### src/rtl/cache_pkg.sv
// Shared encodings for the MESI cache controller: snoop/CPU commands,
// L2 message codes, per-line MESI states and the controller FSM states.
package cache_pkg;

  typedef enum logic [2:0] {
    CMD_READ       = 3'd0,
    CMD_WRITE      = 3'd1,
    CMD_INVALIDATE = 3'd2,
    CMD_CLEAR      = 3'd3,
    CMD_DATAREQ    = 3'd4
  } cmd_e;

  typedef enum logic [1:0] {
    L2_RETURNDATA = 2'd0,
    L2_WRITE      = 2'd1,
    L2_READ       = 2'd2,
    L2_RFO        = 2'd3
  } l2_cmd_e;

  typedef enum logic [1:0] {
    MESI_I = 2'd0,
    MESI_M = 2'd1,
    MESI_S = 2'd2,
    MESI_E = 2'd3
  } mesi_e;

  typedef enum logic [2:0] {
    S_IDLE,
    S_LOOKUP,
    S_EVICT,
    S_FILL,
    S_RESP,
    S_CLEAR
  } state_e;

endpackage

### src/rtl/mesi_cache_ctrl_if.sv
// Command/response and L2 message bundle between a requester and the cache
// controller; the requester holds the master side.
interface mesi_cache_ctrl_if #(
  parameter int ADDR_W = 32
);
  logic              cmd_valid;
  logic              cmd_ready;
  logic [2:0]        cmd;
  logic [ADDR_W-1:0] addr;
  logic              resp_valid;
  logic              resp_hit;
  logic              l2_valid;
  logic [1:0]        l2_cmd;
  logic [ADDR_W-1:0] l2_addr;

  modport master (
    output cmd_valid, cmd, addr,
    input  cmd_ready, resp_valid, resp_hit, l2_valid, l2_cmd, l2_addr
  );

  modport slave (
    input  cmd_valid, cmd, addr,
    output cmd_ready, resp_valid, resp_hit, l2_valid, l2_cmd, l2_addr
  );
endinterface

### src/rtl/plru_tree.sv
// Tree pseudo-LRU for one set: chooses the victim way and computes the tree
// bits after an access. Node n has children 2n+1/2n+2; a 0 bit sends the victim left.
module plru_tree #(
  parameter int WAYS = 4
) (
  input  logic [WAYS-2:0]         i_bits,
  input  logic [$clog2(WAYS)-1:0] i_access_way,
  output logic [$clog2(WAYS)-1:0] o_victim,
  output logic [WAYS-2:0]         o_bits_next
);
  localparam int WAY_W = $clog2(WAYS);

  // Level l holds nodes (2**l)-1 .. 2*(2**l)-2; the way prefix above level l picks one.
  always_comb begin
    logic [WAY_W-1:0] vic;
    vic = '0;
    for (int l = 0; l < WAY_W; l++) begin
      for (int n = 0; n < (1 << l); n++) begin
        if ((vic >> (WAY_W - l)) == WAY_W'(n)) begin
          vic[WAY_W-1-l] = i_bits[(1 << l) - 1 + n];
        end
      end
    end
    o_victim = vic;
  end

  always_comb begin
    o_bits_next = i_bits;
    for (int l = 0; l < WAY_W; l++) begin
      for (int n = 0; n < (1 << l); n++) begin
        if ((i_access_way >> (WAY_W - l)) == WAY_W'(n)) begin
          o_bits_next[(1 << l) - 1 + n] = ~i_access_way[WAY_W-1-l];
        end
      end
    end
  end

endmodule

### src/rtl/mesi_cache_ctrl.sv
// Set-associative MESI cache tag controller: serves READ/WRITE/snoop commands,
// emits L2 messages for evictions, fills and snoop data, and keeps hit/miss stats.
module mesi_cache_ctrl
  import cache_pkg::*;
#(
  parameter int ADDR_W   = 32,
  parameter int OFFSET_W = 6,
  parameter int SET_W    = 4,
  parameter int WAYS     = 4,
  parameter int CNT_W    = 32
) (
  input  logic                               clk,
  input  logic                               rst_n,
  mesi_cache_ctrl_if.slave                   bus,
  input  logic [SET_W-1:0]                   i_dbg_set,
  input  logic [$clog2(WAYS)-1:0]            i_dbg_way,
  output logic [ADDR_W-OFFSET_W-SET_W-1:0]   o_dbg_tag,
  output logic [1:0]                         o_dbg_mesi,
  output logic [CNT_W-1:0]                   o_stat_hits,
  output logic [CNT_W-1:0]                   o_stat_misses
);
  localparam int TAG_W  = ADDR_W - OFFSET_W - SET_W;
  localparam int WAY_W  = $clog2(WAYS);
  localparam int SETS   = 2 ** SET_W;
  localparam int LINE_W = ADDR_W - OFFSET_W;

  state_e            r_state, w_next_state;
  logic [2:0]        r_cmd;
  logic [LINE_W-1:0] r_line;
  logic              r_hit;
  logic [WAY_W-1:0]  r_way;
  logic [SET_W-1:0]  r_clr_set;
  logic [CNT_W-1:0]  r_hits, r_misses;
  logic [TAG_W-1:0]  r_tag  [SETS][WAYS];
  mesi_e             r_mesi [SETS][WAYS];
  logic [WAYS-2:0]   r_plru [SETS];

  logic [SET_W-1:0]  w_set;
  logic [TAG_W-1:0]  w_req_tag;
  logic              w_hit, w_any_inv, w_victim_dirty;
  logic [WAY_W-1:0]  w_hit_way, w_first_inv, w_plru_victim, w_victim_way, w_access_way;
  mesi_e             w_hit_mesi;
  logic [WAYS-2:0]   w_plru_next;
  logic              w_accept, w_line_we, w_tag_we, w_plru_we, w_clr;
  logic [WAY_W-1:0]  w_line_way;
  mesi_e             w_line_mesi;

  assign w_set     = r_line[SET_W-1:0];
  assign w_req_tag = r_line[LINE_W-1:SET_W];

  always_comb begin
    w_hit       = 1'b0;
    w_hit_way   = '0;
    w_any_inv   = 1'b0;
    w_first_inv = '0;
    for (int w = WAYS - 1; w >= 0; w--) begin
      if (r_mesi[w_set][w] == MESI_I) begin
        w_any_inv   = 1'b1;
        w_first_inv = WAY_W'(w);
      end else if (r_tag[w_set][w] == w_req_tag) begin
        w_hit     = 1'b1;
        w_hit_way = WAY_W'(w);
      end
    end
  end

  assign w_victim_way   = w_any_inv ? w_first_inv : w_plru_victim;
  assign w_victim_dirty = (r_mesi[w_set][w_victim_way] == MESI_M);
  assign w_hit_mesi     = r_mesi[w_set][w_hit_way];
  assign w_access_way   = (r_state == S_FILL) ? r_way : w_hit_way;

  plru_tree #(.WAYS(WAYS)) u_plru (
    .i_bits       (r_plru[w_set]),
    .i_access_way (w_access_way),
    .o_victim     (w_plru_victim),
    .o_bits_next  (w_plru_next)
  );

  // NOTE: state registers use non-blocking assignment so every flop samples pre-edge values.
  always_ff @(posedge clk or negedge rst_n) begin
    if (!rst_n) r_state <= S_IDLE;
    else        r_state <= w_next_state;
  end

  // NOTE: every output of this block gets a default first, so no path can infer a latch.
  always_comb begin
    w_next_state   = r_state;
    w_accept       = 1'b0;
    w_line_we      = 1'b0;
    w_tag_we       = 1'b0;
    w_line_way     = r_way;
    w_line_mesi    = MESI_I;
    w_plru_we      = 1'b0;
    w_clr          = 1'b0;
    bus.cmd_ready  = 1'b0;
    bus.resp_valid = 1'b0;
    bus.resp_hit   = 1'b0;
    bus.l2_valid   = 1'b0;
    bus.l2_cmd     = L2_RETURNDATA;
    bus.l2_addr    = '0;
    unique case (r_state)
      S_IDLE: begin
        bus.cmd_ready = 1'b1;
        if (bus.cmd_valid) begin
          w_accept     = 1'b1;
          w_next_state = (bus.cmd == CMD_CLEAR) ? S_CLEAR : S_LOOKUP;
        end
      end
      S_LOOKUP: begin
        w_next_state = S_RESP;
        w_line_way   = w_hit_way;
        case (r_cmd)
          CMD_READ: begin
            if (w_hit) w_plru_we = 1'b1;
            else       w_next_state = w_victim_dirty ? S_EVICT : S_FILL;
          end
          CMD_WRITE: begin
            if (!w_hit) begin
              w_next_state = w_victim_dirty ? S_EVICT : S_FILL;
            end else if (w_hit_mesi == MESI_S) begin
              w_next_state = S_FILL;
            end else begin
              w_line_we   = 1'b1;
              w_line_mesi = MESI_M;
              w_plru_we   = 1'b1;
            end
          end
          CMD_INVALIDATE: begin
            if (w_hit && w_hit_mesi == MESI_M) w_next_state = S_FILL;
            else if (w_hit)                    w_line_we    = 1'b1;
          end
          CMD_DATAREQ: begin
            if (w_hit && w_hit_mesi == MESI_M) begin
              w_next_state = S_FILL;
            end else if (w_hit && w_hit_mesi == MESI_E) begin
              w_line_we   = 1'b1;
              w_line_mesi = MESI_S;
            end
          end
          default: ;
        endcase
      end
      S_EVICT: begin
        bus.l2_valid = 1'b1;
        bus.l2_cmd   = L2_WRITE;
        bus.l2_addr  = {r_tag[w_set][r_way], w_set, {OFFSET_W{1'b0}}};
        w_next_state = S_FILL;
      end
      S_FILL: begin
        bus.l2_valid = 1'b1;
        bus.l2_addr  = {r_line, {OFFSET_W{1'b0}}};
        w_line_we    = 1'b1;
        w_next_state = S_RESP;
        case (r_cmd)
          CMD_READ: begin
            bus.l2_cmd  = L2_READ;
            w_tag_we    = 1'b1;
            w_line_mesi = MESI_E;
            w_plru_we   = 1'b1;
          end
          CMD_WRITE: begin
            bus.l2_cmd  = L2_RFO;
            w_tag_we    = 1'b1;
            w_line_mesi = MESI_M;
            w_plru_we   = 1'b1;
          end
          CMD_INVALIDATE: bus.l2_cmd = L2_WRITE;
          default: begin
            bus.l2_cmd  = L2_RETURNDATA;
            w_line_mesi = MESI_S;
          end
        endcase
      end
      S_RESP: begin
        bus.resp_valid = 1'b1;
        bus.resp_hit   = r_hit;
        w_next_state   = S_IDLE;
      end
      S_CLEAR: begin
        w_clr = 1'b1;
        if (&r_clr_set) w_next_state = S_RESP;
      end
      default: w_next_state = S_IDLE;
    endcase
  end

  // NOTE: the tag/MESI/PLRU arrays are flops with a defined reset image, so they reset like any register.
  always_ff @(posedge clk or negedge rst_n) begin
    if (!rst_n) begin
      r_cmd     <= '0;
      r_line    <= '0;
      r_hit     <= 1'b0;
      r_way     <= '0;
      r_clr_set <= '0;
      r_hits    <= '0;
      r_misses  <= '0;
      for (int s = 0; s < SETS; s++) begin
        r_plru[s] <= '0;
        for (int w = 0; w < WAYS; w++) begin
          r_tag[s][w]  <= '0;
          r_mesi[s][w] <= MESI_I;
        end
      end
    end else begin
      if (w_accept) begin
        r_cmd     <= bus.cmd;
        r_line    <= bus.addr[ADDR_W-1:OFFSET_W];
        r_hit     <= 1'b0;
        r_clr_set <= '0;
      end
      if (r_state == S_LOOKUP) begin
        r_hit <= w_hit && (r_cmd <= CMD_DATAREQ);
        r_way <= w_hit ? w_hit_way : w_victim_way;
        if (r_cmd == CMD_READ || r_cmd == CMD_WRITE) begin
          if (w_hit) begin
            if (!(&r_hits)) r_hits <= r_hits + CNT_W'(1);
          end else if (!(&r_misses)) begin
            r_misses <= r_misses + CNT_W'(1);
          end
        end
      end
      if (w_line_we) begin
        r_mesi[w_set][w_line_way] <= w_line_mesi;
        if (w_tag_we) r_tag[w_set][w_line_way] <= w_req_tag;
      end
      if (w_plru_we) r_plru[w_set] <= w_plru_next;
      if (w_clr) begin
        for (int w = 0; w < WAYS; w++) r_mesi[r_clr_set][w] <= MESI_I;
        r_plru[r_clr_set] <= '0;
        r_hits            <= '0;
        r_misses          <= '0;
        r_clr_set         <= r_clr_set + SET_W'(1);
      end
    end
  end

  assign o_dbg_tag     = r_tag[i_dbg_set][i_dbg_way];
  assign o_dbg_mesi    = r_mesi[i_dbg_set][i_dbg_way];
  assign o_stat_hits   = r_hits;
  assign o_stat_misses = r_misses;

endmodule

### src/flat_wrapper.sv
// flat-port wrapper written by rule: the top's interface ports become plain ports
module mesi_cache_ctrl_flat import cache_pkg::*;
#(
  parameter int ADDR_W   = 32,
  parameter int OFFSET_W = 6,
  parameter int SET_W    = 4,
  parameter int WAYS     = 4,
  parameter int CNT_W    = 32
)
  (clk, rst_n, i_dbg_set, i_dbg_way, o_dbg_tag, o_dbg_mesi, o_stat_hits, o_stat_misses, bus_cmd_valid, bus_cmd, bus_addr, bus_cmd_ready, bus_resp_valid, bus_resp_hit, bus_l2_valid, bus_l2_cmd, bus_l2_addr);
  mesi_cache_ctrl_if #(.ADDR_W(ADDR_W)) bus_i ();
  input  logic clk;
  input  logic rst_n;
  input  logic [SET_W-1:0] i_dbg_set;
  input  logic [$clog2(WAYS)-1:0] i_dbg_way;
  output logic [ADDR_W-OFFSET_W-SET_W-1:0] o_dbg_tag;
  output logic [1:0] o_dbg_mesi;
  output logic [CNT_W-1:0] o_stat_hits;
  output logic [CNT_W-1:0] o_stat_misses;
  input wire logic [$bits(bus_i.cmd_valid)-1:0] bus_cmd_valid;
  input wire logic [$bits(bus_i.cmd)-1:0] bus_cmd;
  input wire logic [$bits(bus_i.addr)-1:0] bus_addr;
  output wire logic [$bits(bus_i.cmd_ready)-1:0] bus_cmd_ready;
  output wire logic [$bits(bus_i.resp_valid)-1:0] bus_resp_valid;
  output wire logic [$bits(bus_i.resp_hit)-1:0] bus_resp_hit;
  output wire logic [$bits(bus_i.l2_valid)-1:0] bus_l2_valid;
  output wire logic [$bits(bus_i.l2_cmd)-1:0] bus_l2_cmd;
  output wire logic [$bits(bus_i.l2_addr)-1:0] bus_l2_addr;
  assign bus_i.cmd_valid = bus_cmd_valid;
  assign bus_i.cmd = bus_cmd;
  assign bus_i.addr = bus_addr;
  assign bus_cmd_ready = bus_i.cmd_ready;
  assign bus_resp_valid = bus_i.resp_valid;
  assign bus_resp_hit = bus_i.resp_hit;
  assign bus_l2_valid = bus_i.l2_valid;
  assign bus_l2_cmd = bus_i.l2_cmd;
  assign bus_l2_addr = bus_i.l2_addr;
  mesi_cache_ctrl #(.ADDR_W(ADDR_W), .OFFSET_W(OFFSET_W), .SET_W(SET_W), .WAYS(WAYS), .CNT_W(CNT_W)) u_core (.clk(clk), .rst_n(rst_n), .bus(bus_i), .i_dbg_set(i_dbg_set), .i_dbg_way(i_dbg_way), .o_dbg_tag(o_dbg_tag), .o_dbg_mesi(o_dbg_mesi), .o_stat_hits(o_stat_hits), .o_stat_misses(o_stat_misses));
endmodule
### config.mk
export PLATFORM = asap7
export DESIGN_NAME = mesi_cache_ctrl_flat
export DESIGN_NICKNAME = d
export VERILOG_FILES = /design/src/rtl/cache_pkg.sv /design/src/rtl/mesi_cache_ctrl_if.sv /design/src/rtl/plru_tree.sv /design/src/rtl/mesi_cache_ctrl.sv /design/src/flat_wrapper.sv
export SDC_FILE = /design/constraint.sdc
export NUM_CORES = 2
export LEC_CHECK = 0
export BUFFER_PORTS_ARGS = -buffer_cell BUFx4_ASAP7_75t_R
export CORE_AREA = 1.5 1.5 60.3 72.2
export CORNER = BC
export DETAILED_ROUTE_END_ITERATION = 12
export DIE_AREA = 0 0 61.8 73.7
export HOLD_SLACK_MARGIN = 10.0
export PLACE_DENSITY_LB_ADDON = 0.1
export SYNTH_ARGS = -nofsm -noshare
export SYNTH_HDL_FRONTEND = slang
export SYNTH_SLANG_ARGS = --single-unit
### constraint.sdc
# times in ps, capacitances in fF
create_clock -name clk -period 640 [get_ports clk]
set_input_delay 64 -clock clk [delete_from_list [all_inputs] [get_ports clk]]
set_output_delay 64 -clock clk [all_outputs]
set_load 1 [all_outputs]
### asap7_excerpts/config.mk
# Some lines of asap7/config.mk
# The design's config.mk overrides what is set with ?=.
export DONT_USE_CELLS          = *x1p*_ASAP7* *xp*_ASAP7*
export DONT_USE_CELLS          += SDF* ICG*
export IO_PLACER_H             ?= M4
export IO_PLACER_V             ?= M5
export PLACE_DENSITY ?= 0.60
export MIN_ROUTING_LAYER       ?= M2
export MIN_CLK_ROUTING_LAYER   ?= M4
export MAX_ROUTING_LAYER       ?= M7
### asap7_excerpts/tech.lef
# Some lines of asap7/lef/asap7_tech_1x_201209.lef
LAYER M2
  TYPE ROUTING ;
  DIRECTION HORIZONTAL ;
  WIDTH 0.018 ;
  PITCH 0.045 0.036 ;
END M2
LAYER M3
  TYPE ROUTING ;
  DIRECTION VERTICAL ;
  PITCH 0.036 ;
  WIDTH 0.018 ;
END M3
LAYER M4
  TYPE ROUTING ;
  DIRECTION HORIZONTAL ;
  PITCH 0.048 ;
  WIDTH 0.024 ;
END M4
LAYER M5
  TYPE ROUTING ;
  DIRECTION VERTICAL ;
  PITCH 0.048 ;
  WIDTH 0.024 ;
END M5
LAYER M6
  TYPE ROUTING ;
  DIRECTION HORIZONTAL ;
  PITCH 0.064 ;
  WIDTH 0.032 ;
END M6
LAYER M7
  TYPE ROUTING ;
  DIRECTION VERTICAL ;
  PITCH 0.064 ;
  WIDTH 0.032 ;
  TYPE ROUTING ;
  DIRECTION VERTICAL ;
END M7
# Some lines of asap7/lef/asap7sc7p5t_28_R_1x_220121a.lef
SITE asap7sc7p5t
  CLASS CORE ;
  SIZE 0.054 BY 0.270 ;
END asap7sc7p5t
### asap7_excerpts/setRC.tcl
# Some lines of asap7/setRC.tcl
# kohm/um and fF/um, for estimates until the routed wires are extracted.
set_layer_rc -layer M2 -resistance 4.62311E-02 -capacitance 1.84542E-01
set_layer_rc -layer M3 -resistance 3.63251E-02 -capacitance 1.53955E-01
set_layer_rc -layer M4 -resistance 2.03083E-02 -capacitance 1.89434E-01
set_layer_rc -layer M5 -resistance 1.93005E-02 -capacitance 1.71593E-01
set_layer_rc -layer M6 -resistance 1.18619E-02 -capacitance 1.76146E-01
set_layer_rc -layer M7 -resistance 1.25311E-02 -capacitance 1.47030E-01
set_wire_rc -signal -resistance 3.23151E-02 -capacitance 1.73323E-01
set_wire_rc -clock -resistance 5.13971E-02 -capacitance 1.44549E-01
### asap7_excerpts/cells.lib
/* Excerpt of the cell library that the flow read, with its values unchanged. It holds, for a
   selection of cell families, the type with the most instances after synthesis. Some cells of the
   worst setup path after synthesis are included. Delay tables are given for some arcs of that path,
   cut to the rows and columns near its slews and loads. Of an arc's conditions, only those that set
   its delay on the path are kept. Further tables are examples, with their first few index points
   only. Units and nominal conditions, the same in each file, are given once. Other cells,
   attributes and tables are omitted. */
/* asap7/lib/NLDM/asap7sc7p5t_INVBUF_RVT_FF_nldm_220122.lib.gz */
library (asap7sc7p5t_INVBUF_RVT_FF_nldm_211120) {
  delay_model : table_lookup;
  capacitive_load_unit (1,ff);
  leakage_power_unit : "1pW";
  time_unit : "1ps";
  voltage_unit : "1V";
  input_threshold_pct_fall : 50;
  input_threshold_pct_rise : 50;
  nom_temperature : 0;
  nom_voltage : 0.77;
  output_threshold_pct_fall : 50;
  output_threshold_pct_rise : 50;
  slew_lower_threshold_pct_fall : 10;
  slew_lower_threshold_pct_rise : 10;
  slew_upper_threshold_pct_fall : 90;
  slew_upper_threshold_pct_rise : 90;
  operating_conditions (PVT_0P77V_0C) {
    process : 1;
    temperature : 0;
    voltage : 0.77;
  }
  lu_table_template (delay_template_7x7_x1) {
    variable_1 : input_net_transition;
    variable_2 : total_output_net_capacitance;
  }
  cell (BUFx3_ASAP7_75t_R) {
    area : 0.08748;
    pin (Y) {
      direction : output;
      function : "A";
      max_capacitance : 92.16;
      timing () {
        related_pin : "A";
        timing_sense : positive_unate;
        timing_type : combinational;
        cell_fall (delay_template_7x7_x1) {
          index_1 ("10, 20, 40, 80");
          index_2 ("2.88, 5.76, 11.52");
          values ( \
            "15.4008, 18.1104, 22.91", \
            "18.4813, 21.196, 26.0084", \
            "23.1935, 26.0286, 30.9357", \
            "29.7985, 32.795, 37.8172" \
          );
        }
      }
    }
    pin (A) {
      direction : input;
      capacitance : 0.693513;
    }
  }
}
/* asap7/lib/NLDM/asap7sc7p5t_OA_RVT_FF_nldm_211120.lib.gz */
library (asap7sc7p5t_OA_RVT_FF_nldm_211120) {
  lu_table_template (delay_template_7x7_x1) {
    variable_1 : input_net_transition;
    variable_2 : total_output_net_capacitance;
  }
  cell (OA211x2_ASAP7_75t_R) {
    area : 0.11664;
    leakage_power () {
      value : 109.87;
    }
    pin (Y) {
      direction : output;
      function : "(A1 * B * C) + (A2 * B * C)";
      max_capacitance : 92.16;
    }
    pin (A1) {
      direction : input;
      capacitance : 0.541166;
    }
    pin (A2) {
      direction : input;
      capacitance : 0.570419;
    }
    pin (B) {
      direction : input;
      capacitance : 0.437017;
    }
    pin (C) {
      direction : input;
      capacitance : 0.447261;
    }
  }
  cell (OA33x2_ASAP7_75t_R) {
    area : 0.1458;
    pin (Y) {
      direction : output;
      function : "(A1 * B1) + (A1 * B2) + (A1 * B3) + (A2 * B1) + (A2 * B2) + (A2 * B3) + (A3 * B1) + (A3 * B2) + (A3 * B3)";
      max_capacitance : 92.16;
      timing () {
        related_pin : "A2";
        timing_sense : positive_unate;
        timing_type : combinational;
        when : "(!A1 * !A3 * B1 * B2 * B3)";
        cell_fall (delay_template_7x7_x1) {
          index_1 ("5, 10, 20");
          index_2 ("1.44, 2.88, 5.76");
          values ( \
            "29.0203, 32.0707, 36.9155", \
            "30.1367, 33.178, 38.0247", \
            "32.372, 35.4243, 40.2847" \
          );
        }
      }
    }
    pin (A1) {
      direction : input;
      capacitance : 0.578531;
    }
    pin (A2) {
      direction : input;
      capacitance : 0.549407;
    }
    pin (A3) {
      direction : input;
      capacitance : 0.613542;
    }
    pin (B1) {
      direction : input;
      capacitance : 0.612837;
    }
    pin (B2) {
      direction : input;
      capacitance : 0.593412;
    }
    pin (B3) {
      direction : input;
      capacitance : 0.648884;
    }
  }
}
/* asap7/lib/NLDM/asap7sc7p5t_SIMPLE_RVT_FF_nldm_211120.lib.gz */
library (asap7sc7p5t_SIMPLE_RVT_FF_nldm_250407) {
  lu_table_template (delay_template_7x7) {
    variable_1 : input_net_transition;
    variable_2 : total_output_net_capacitance;
  }
  cell (AND2x2_ASAP7_75t_R) {
    area : 0.08748;
    pin (Y) {
      direction : output;
      function : "(A * B)";
      max_capacitance : 92.16;
      timing () {
        related_pin : "B";
        timing_sense : positive_unate;
        timing_type : combinational;
        cell_rise (delay_template_7x7) {
          index_1 ("20, 40, 80");
          index_2 ("1.44, 2.88");
          values ( \
            "18.674, 21.1732", \
            "22.2, 24.7497", \
            "26.787, 29.3834" \
          );
        }
      }
    }
    pin (A) {
      direction : input;
      capacitance : 0.565527;
    }
    pin (B) {
      direction : input;
      capacitance : 0.577011;
    }
  }
  cell (NAND2x1_ASAP7_75t_R) {
    area : 0.08748;
    cell_leakage_power : 73.0228;
    leakage_power () {
      value : 73.0228;
    }
    pin (Y) {
      direction : output;
      function : "(!A) + (!B)";
      max_capacitance : 46.08;
    }
    pin (A) {
      direction : input;
      capacitance : 1.07898;
    }
    pin (B) {
      direction : input;
      capacitance : 1.08055;
    }
  }
  cell (NAND3x1_ASAP7_75t_R) {
    area : 0.16038;
    pin (Y) {
      direction : output;
      function : "(!A) + (!B) + (!C)";
      max_capacitance : 46.08;
      timing () {
        related_pin : "A";
        timing_sense : negative_unate;
        timing_type : combinational;
        cell_fall (delay_template_7x7) {
          index_1 ("5, 10, 20, 40");
          index_2 ("1.44, 2.88, 5.76");
          values ( \
            "6.86882, 9.77808, 15.4871", \
            "8.26124, 11.1899, 16.9259", \
            "10.0802, 13.7999, 19.8334", \
            "12.2122, 17.1297, 24.8583" \
          );
        }
      }
    }
    pin (A) {
      direction : input;
      capacitance : 1.42068;
    }
    pin (B) {
      direction : input;
      capacitance : 1.38196;
    }
    pin (C) {
      direction : input;
      capacitance : 1.33341;
    }
  }
  cell (OR4x1_ASAP7_75t_R) {
    area : 0.10206;
    pin (Y) {
      direction : output;
      function : "(A) + (B) + (C) + (D)";
      max_capacitance : 46.08;
      timing () {
        related_pin : "C";
        timing_sense : positive_unate;
        timing_type : combinational;
        cell_fall (delay_template_7x7) {
          index_1 ("20, 40");
          index_2 ("0.72, 1.44, 2.88");
          values ( \
            "27.6714, 30.5369, 35.2469", \
            "30.6466, 33.6204, 38.3894" \
          );
        }
      }
    }
    pin (A) {
      direction : input;
      capacitance : 0.65693;
    }
    pin (B) {
      direction : input;
      capacitance : 0.613645;
    }
    pin (C) {
      direction : input;
      capacitance : 0.612334;
    }
    pin (D) {
      direction : input;
      capacitance : 0.630443;
    }
  }
}
/* asap7/lib/NLDM/asap7sc7p5t_SEQ_RVT_FF_nldm_220123.lib */
library (asap7sc7p5t_SEQ_RVT_FF_nldm_220123) {
  power_lut_template (passive_power_template_7x1) {
    variable_1 : input_transition_time;
  }
  cell (DFFASRHQNx1_ASAP7_75t_R) {
    area : 0.37908;
    leakage_power () {
      value : 190.671;
    }
    pin (QN) {
      direction : output;
      function : "IQN";
      max_capacitance : 46.08;
    }
    pin (CLK) {
      direction : input;
      capacitance : 0.503152;
      internal_power () {
        when : "(!D * !RESETN * !SETN * !QN)";
        rise_power (passive_power_template_7x1) {
          index_1 ("5, 10, 20");
          values ( \
            "0.3345, 0.32966, 0.324972" \
          );
        }
      }
    }
    pin (D) {
      direction : input;
      capacitance : 0.623429;
    }
    pin (RESETN) {
      direction : input;
      capacitance : 0.802909;
    }
    pin (SETN) {
      direction : input;
      capacitance : 1.16446;
    }
    ff (IQN,IQNN) {
      clear : "!SETN";
      clocked_on : "CLK";
      next_state : "!D";
      preset : "!RESETN";
    }
  }
}
* Cells and area after synthesis, for the excerpt's cell types
Cells by type:
- NAND2x1 | number 2355, area of all instances 206.015 µm²
- DFFASRHQNx1 | number 1687, area of all instances 639.508 µm²
- OA211x2 | number 1434, area of all instances 167.262 µm²
- AND2x2 | number 280, area of all instances 24.494 µm²
- OR4x1 | number 144, area of all instances 14.697 µm²
- BUFx3 | number 89, area of all instances 7.786 µm²
- NAND3x1 | number 32, area of all instances 5.132 µm²
- OA33x2 | number 29, area of all instances 4.228 µm²
- other types (41) | number 6724, area of all instances 581.552 µm²
- total | number 12774, area of all instances 1650.675 µm²

* Slew, load and delay along the worst setup path after synthesis
No wires, ideal clock.
Start of the path: path kind reg-to-reg, launch clock arrival 0.0 ps
Arcs:
- DFFASRHQNx1 | pins CLK -> QN, edge in and out rise -> rise, slew at the input 0.0 ps, load capacitance 4.19 fF, arc delay 49.2 ps
- INVx2 | pins A -> Y, edge in and out rise -> fall, slew at the input 34.9 ps, load capacitance 6.41 fF, arc delay 18.2 ps
- BUFx3 | pins A -> Y, edge in and out fall -> fall, slew at the input 23.0 ps, load capacitance 5.74 fF, arc delay 21.9 ps
- BUFx2 | pins A -> Y, edge in and out fall -> fall, slew at the input 13.1 ps, load capacitance 5.07 fF, arc delay 21.1 ps
- BUFx2 | pins A -> Y, edge in and out fall -> fall, slew at the input 15.7 ps, load capacitance 5.27 fF, arc delay 22.2 ps
- OA211x2 | pins C -> Y, edge in and out fall -> fall, slew at the input 16.2 ps, load capacitance 0.55 fF, arc delay 28.9 ps
- OA33x2 | pins A2 -> Y, edge in and out fall -> fall, slew at the input 9.0 ps, load capacitance 2.55 fF, arc delay 32.3 ps
- NAND3x1 | pins C -> Y, edge in and out fall -> rise, slew at the input 15.1 ps, load capacitance 0.66 fF, arc delay 14.0 ps
- AND4x1 | pins A -> Y, edge in and out rise -> rise, slew at the input 15.3 ps, load capacitance 1.04 fF, arc delay 22.8 ps
- AND5x2 | pins D -> Y, edge in and out rise -> rise, slew at the input 12.3 ps, load capacitance 3.30 fF, arc delay 33.2 ps
- NAND3x1 | pins A -> Y, edge in and out rise -> fall, slew at the input 17.6 ps, load capacitance 5.70 fF, arc delay 19.0 ps
- OR4x1 | pins C -> Y, edge in and out fall -> fall, slew at the input 31.5 ps, load capacitance 1.05 fF, arc delay 30.7 ps
- NAND2x1 | pins A -> Y, edge in and out fall -> rise, slew at the input 11.9 ps, load capacitance 4.47 fF, arc delay 20.2 ps
- AND2x2 | pins B -> Y, edge in and out rise -> rise, slew at the input 32.0 ps, load capacitance 2.42 fF, arc delay 22.5 ps
- BUFx4f | pins A -> Y, edge in and out rise -> rise, slew at the input 11.9 ps, load capacitance 9.24 fF, arc delay 19.1 ps
- BUFx6f | pins A -> Y, edge in and out rise -> rise, slew at the input 16.9 ps, load capacitance 12.70 fF, arc delay 19.7 ps
- NAND2x2 | pins B -> Y, edge in and out rise -> fall, slew at the input 16.3 ps, load capacitance 9.41 fF, arc delay 16.8 ps
- BUFx3 | pins A -> Y, edge in and out fall -> fall, slew at the input 25.5 ps, load capacitance 9.94 fF, arc delay 26.0 ps
- NAND2x1 | pins B -> Y, edge in and out fall -> rise, slew at the input 19.8 ps, load capacitance 0.64 fF, arc delay 9.7 ps
- OA21x2 | pins B -> Y, edge in and out rise -> rise, slew at the input 14.1 ps, load capacitance 0.62 fF, arc delay 16.4 ps
At the end point: arrival time 464.0 ps, data required time 625.3 ps, path slack 161.3 ps

==> impl_metrics.tcl <==
set metrics [dict create \
    final_util_pct 43.69 \
    ant_nets 0 \
    clk-insertion-delay-late_ps 110 \
    setup_viol 3 \
    synth_cells 12770 \
    routed_wl_mm 63.44 \
    regArea_um2 639.5 \
    relSlewSlack_pct -4.093 \
    drt_iter0_markers 4048 \
    io_buffers 157 \
    synthToLayoutAreaGrowth_pct 9.585 \
    cpLargestDelayFamily "buffers and inverters" \
    io_pins 170 \
    cts_root_buffer "BUFx16f" \
    cts_tree "done" \
    drive_above_1_share_pct 32.08 \
    diodes 0 \
    synth_cell_type_count 49 \
    cts_buffers 100 \
    setup_slack_ps -1.792 \
    ys_seq_area_share_pct 38.74 \
    instances_no_fill 15140 \
    vias 140700 \
    rsz0062_at_grt "no" \
    multi_input_area_um2 870.0 \
    wl_m4_mm 9.324 \
    dominantRegCellSynth "DFFASRHQNx1" \
    finalHoldViolations 0 \
    rows 261 \
    cts_sinks 1687 \
    clk_pin_slew_worst_paths_ps 19 \
    worst_path_max_delay_cell "DFFASRHQNx1" \
    track_usage_pct 15.91 \
    power_density_mw_per_mm2 9383 \
    yosysWarnings 1 \
    grt_pass1_vias 115500 \
    core_area_mm2 0.004140 \
    clock_path_buffers 4 \
    p_leak_nw 1067 \
    path_class "reg -> reg" \
    endpoint_kind "register" \
    avgRoutedWirePerCell_um 4.191 \
    crit_path_frequent_cell "BUFx3" \
    failed_checks "max-slew violations, negative setup slack" \
    top_layer "M6" \
    syn_avg_cell_area_um2 0.1292 \
    cp.required_ps 721 \
    grt_max_degree 97 \
    cp-start-kind "register" \
    syn_area_mm2 0.001651 \
    final_nets 14320 \
    post-route-period-util_pct 100.3 \
    dieWidth_um 61.80 \
    die-area_mm2 0.004555 \
    max_clock_freq_ghz 1.558 \
    cp_cell_sequence "BUFx6f -> BUFx4f -> NOR2x1 -> BUFx3 -> AO221x1 -> OAI21x1 -> OA31x2 -> AND5x1 -> AND5x1 -> AND2x2 -> AO31x2 -> BUFx3 -> AOI21x1 -> BUFx6f -> BUFx3 -> OR3x1 -> BUFx3 -> NAND2x1 -> OA21x2" \
    async_reset_ff_share_pct 100.0 \
    holdCritPathClass "in -> async" \
    tightest_slew_ps 333.1 \
    grt_overflow 0 \
    outcome "finished, violations left" \
    start_util_pct 39.87 \
    ys_ff_latch 1687 \
    maxCapViolCount 0 \
    arrival_ps 723 \
    die_h_um 73.70 \
    worstPathMaxFanout 31 \
    placed_cells 14820 \
    period_needed_ps 641.8 \
    slowest_delay_ps 58 \
    clock_skew_ps 17.74 \
    hpwl_mm 42.31 \
    max-vdd-ir-drop_mv 5.445 \
    drc 0 \
    detail_route.wirelength.m2_mm 21.09 \
    grt_pass1_wl_mm 85.24 \
    slew_viol_final 16 \
    fillers 21050 \
    cts_htree_levels 3 \
    viasPerCell 9.292 \
    worst-path-buf-inv 7 \
    drtPass1Iterations 6 \
    place_congestion 0.6347 \
    wl_m3_mm 30.97 \
]
## path summary, 6_finish.rpt
kind | end | startpoint | slack (ps) | cells past startpoint
worst max register to register | u_core.r_tag[878] | u_core.r_line[0] | -2 | 19
worst min register to register | u_core.r_tag[136] | u_core.r_tag[136] | 40 | 1
worst max-delay path | u_core.r_tag[878] | u_core.r_line[0] | -2 | 19
min in group clk | u_core.r_line[22] | bus_addr[28] | 39 | 7
max in group asynchronous | u_core.r_tag[682] | rst_n | 345 | 7
worst min-delay path | u_core.r_tag[671] | rst_n | 24 | 5
## synth_stat cells (all sizes together), types with 30 or more instances
library cell / n / share of area (%)
NAND2: 2363 / 13
DFFASRHQN: 1687 / 39
OA211: 1434 / 10
OA21: 1381 / 8.5
BUF: 1300 / 6.0
INV: 982 / 2.6
AO21: 823 / 4.4
OR3: 673 / 3.6
AND3: 474 / 2.5
NOR2: 335 / 1.8
AND2: 282 / 1.5
AOI21: 196 / 1.4
OR4: 144 / 0.89
OR2: 143 / 0.76
OAI21: 135 / 0.95
AND4: 72 / 0.45
XNOR2: 54 / 0.53
AOI211: 46 / 0.49
AO221: 38 / 0.34
NAND3: 33 / 0.33
AO32: 30 / 0.21
## cells by family after synthesis
logic type / Yosys count / share of synthesized area [%]
AND/OR/NAND/NOR: 4561 / 24.69
AO/OA/AOI/OAI: 4188 / 27.46
buffers and inverters: 2282 / 8.579
flip-flops: 1687 / 38.74
XOR/XNOR: 54 / 0.5255
other: 2 / 0.005300
## worst register-to-register path, delay by kind of cell, from the launching register on
kind                   cells  stage delay [ps]
and+or+nand+nor            6              206
AOI/OAI and AO/OA          6              140
DFF                        1               58
buffers and inverters      7              213
## cells in the final DEF, fill, tap and decap left out, types with 17 or more instances in the layout
| cell | count |
|---|---|
| INVx2 | 22 |
| AOI211x1 | 46 |
| AO221x1 | 38 |
| OAI22x1 | 17 |
| DFFASRHQNx1 | 1687 |
| OR4x1 | 144 |
| TIEHIx1 | 1687 |
| AOI21x1 | 196 |
| OAI21x1 | 135 |
| NAND3x1 | 32 |
| BUFx2 | 151 |
| INVx3 | 18 |
| BUFx4 | 154 |
| OA33x2 | 29 |
| NOR2x1 | 335 |
| NAND2x1 | 2348 |
| AND3x1 | 471 |
| XNOR2x2 | 53 |
| INVx1 | 954 |
| AND2x2 | 279 |
| BUFx6f | 267 |
| OR3x1 | 671 |
| AO21x1 | 823 |
| BUFx8 | 19 |
| AO32x1 | 30 |
| AND4x1 | 72 |
| BUFx24 | 97 |
| OR2x2 | 141 |
| BUFx3 | 445 |
| OA21x2 | 1381 |
| OA211x2 | 1434 |
## report_power, final
| group | internal [W] | total (W) | leakage, nW | switching [W] |
|---|---|---|---|---|
| registers | 0.00314 | 0.00369 | 169 | 0.000549 |
| clock network | 0.00236 | 0.00394 | 53.2 | 0.00158 |
| logic | 0.00380 | 0.00934 | 845 | 0.00555 |
## state kept, by name (all words and copies together) (netlist names)
signal	cells
u_core.r_tag	1408
u_core.r_state	3
u_core.r_clr_set	4
u_core.o_stat_misses	32
u_core.o_stat_hits	32
u_core.r_mesi	128
u_core.r_way	2
u_core.r_line	26
u_core.r_plru	48
u_core.r_hit	1
u_core.r_cmd	3
## layer usage
layer | track usage [%] | up-vias
M1 | - | 45120
M2 | 35.74 | 82110
M3 | 32.86 | 12470
M4 | 5.942 | 955
M5 | 3.144 | 16
M6 | 0 | 0
M7 | 0 | -
## area by class of cell
class	count	share of cell area [%]
Clock buffer	140	2.760
Inverter	982	2.405
Clock inverter	35	0.1781
Sequential cell	1687	35.35
Tap cell	785	1.265
Multi-Input combinational cell	8803	48.10
Tie cell	1693	4.094
Timing Repair Buffer	1013	5.846
## repair_timing
action                                 in CTS  in global routing
setup endpoints to repair                   0                 57
resized for setup                           0                  4
endpoints found under the hold margin     235                  0
setup buffers                               0                  1
hold buffers                              141                  0
## stage by stage
| step | worst slack [ps] | TNS (ps) | cell area (um^2) | total power, W | hold WS (ps) |
|---|---|---|---|---|---|
| after floorplan | 161.3 | 0 | 1725 | 0.01061 | 38.08 |
| after global placement | 34.78 | 0 | 1745 | 0.01276 | 39.45 |
| after detailed placement | 34.18 | 0 | 1745 | 0.01279 | 39.55 |
| after CTS | 21.23 | 0 | 1809 | 0.01678 | 11.28 |
| after global routing | 5.659 | 0 | 1809 | 0.01729 | 29.31 |
| final | -1.792 | -2.769 | 1809 | 0.01697 | 24.17 |
Note: power is estimated with default switching activity, not from simulation.
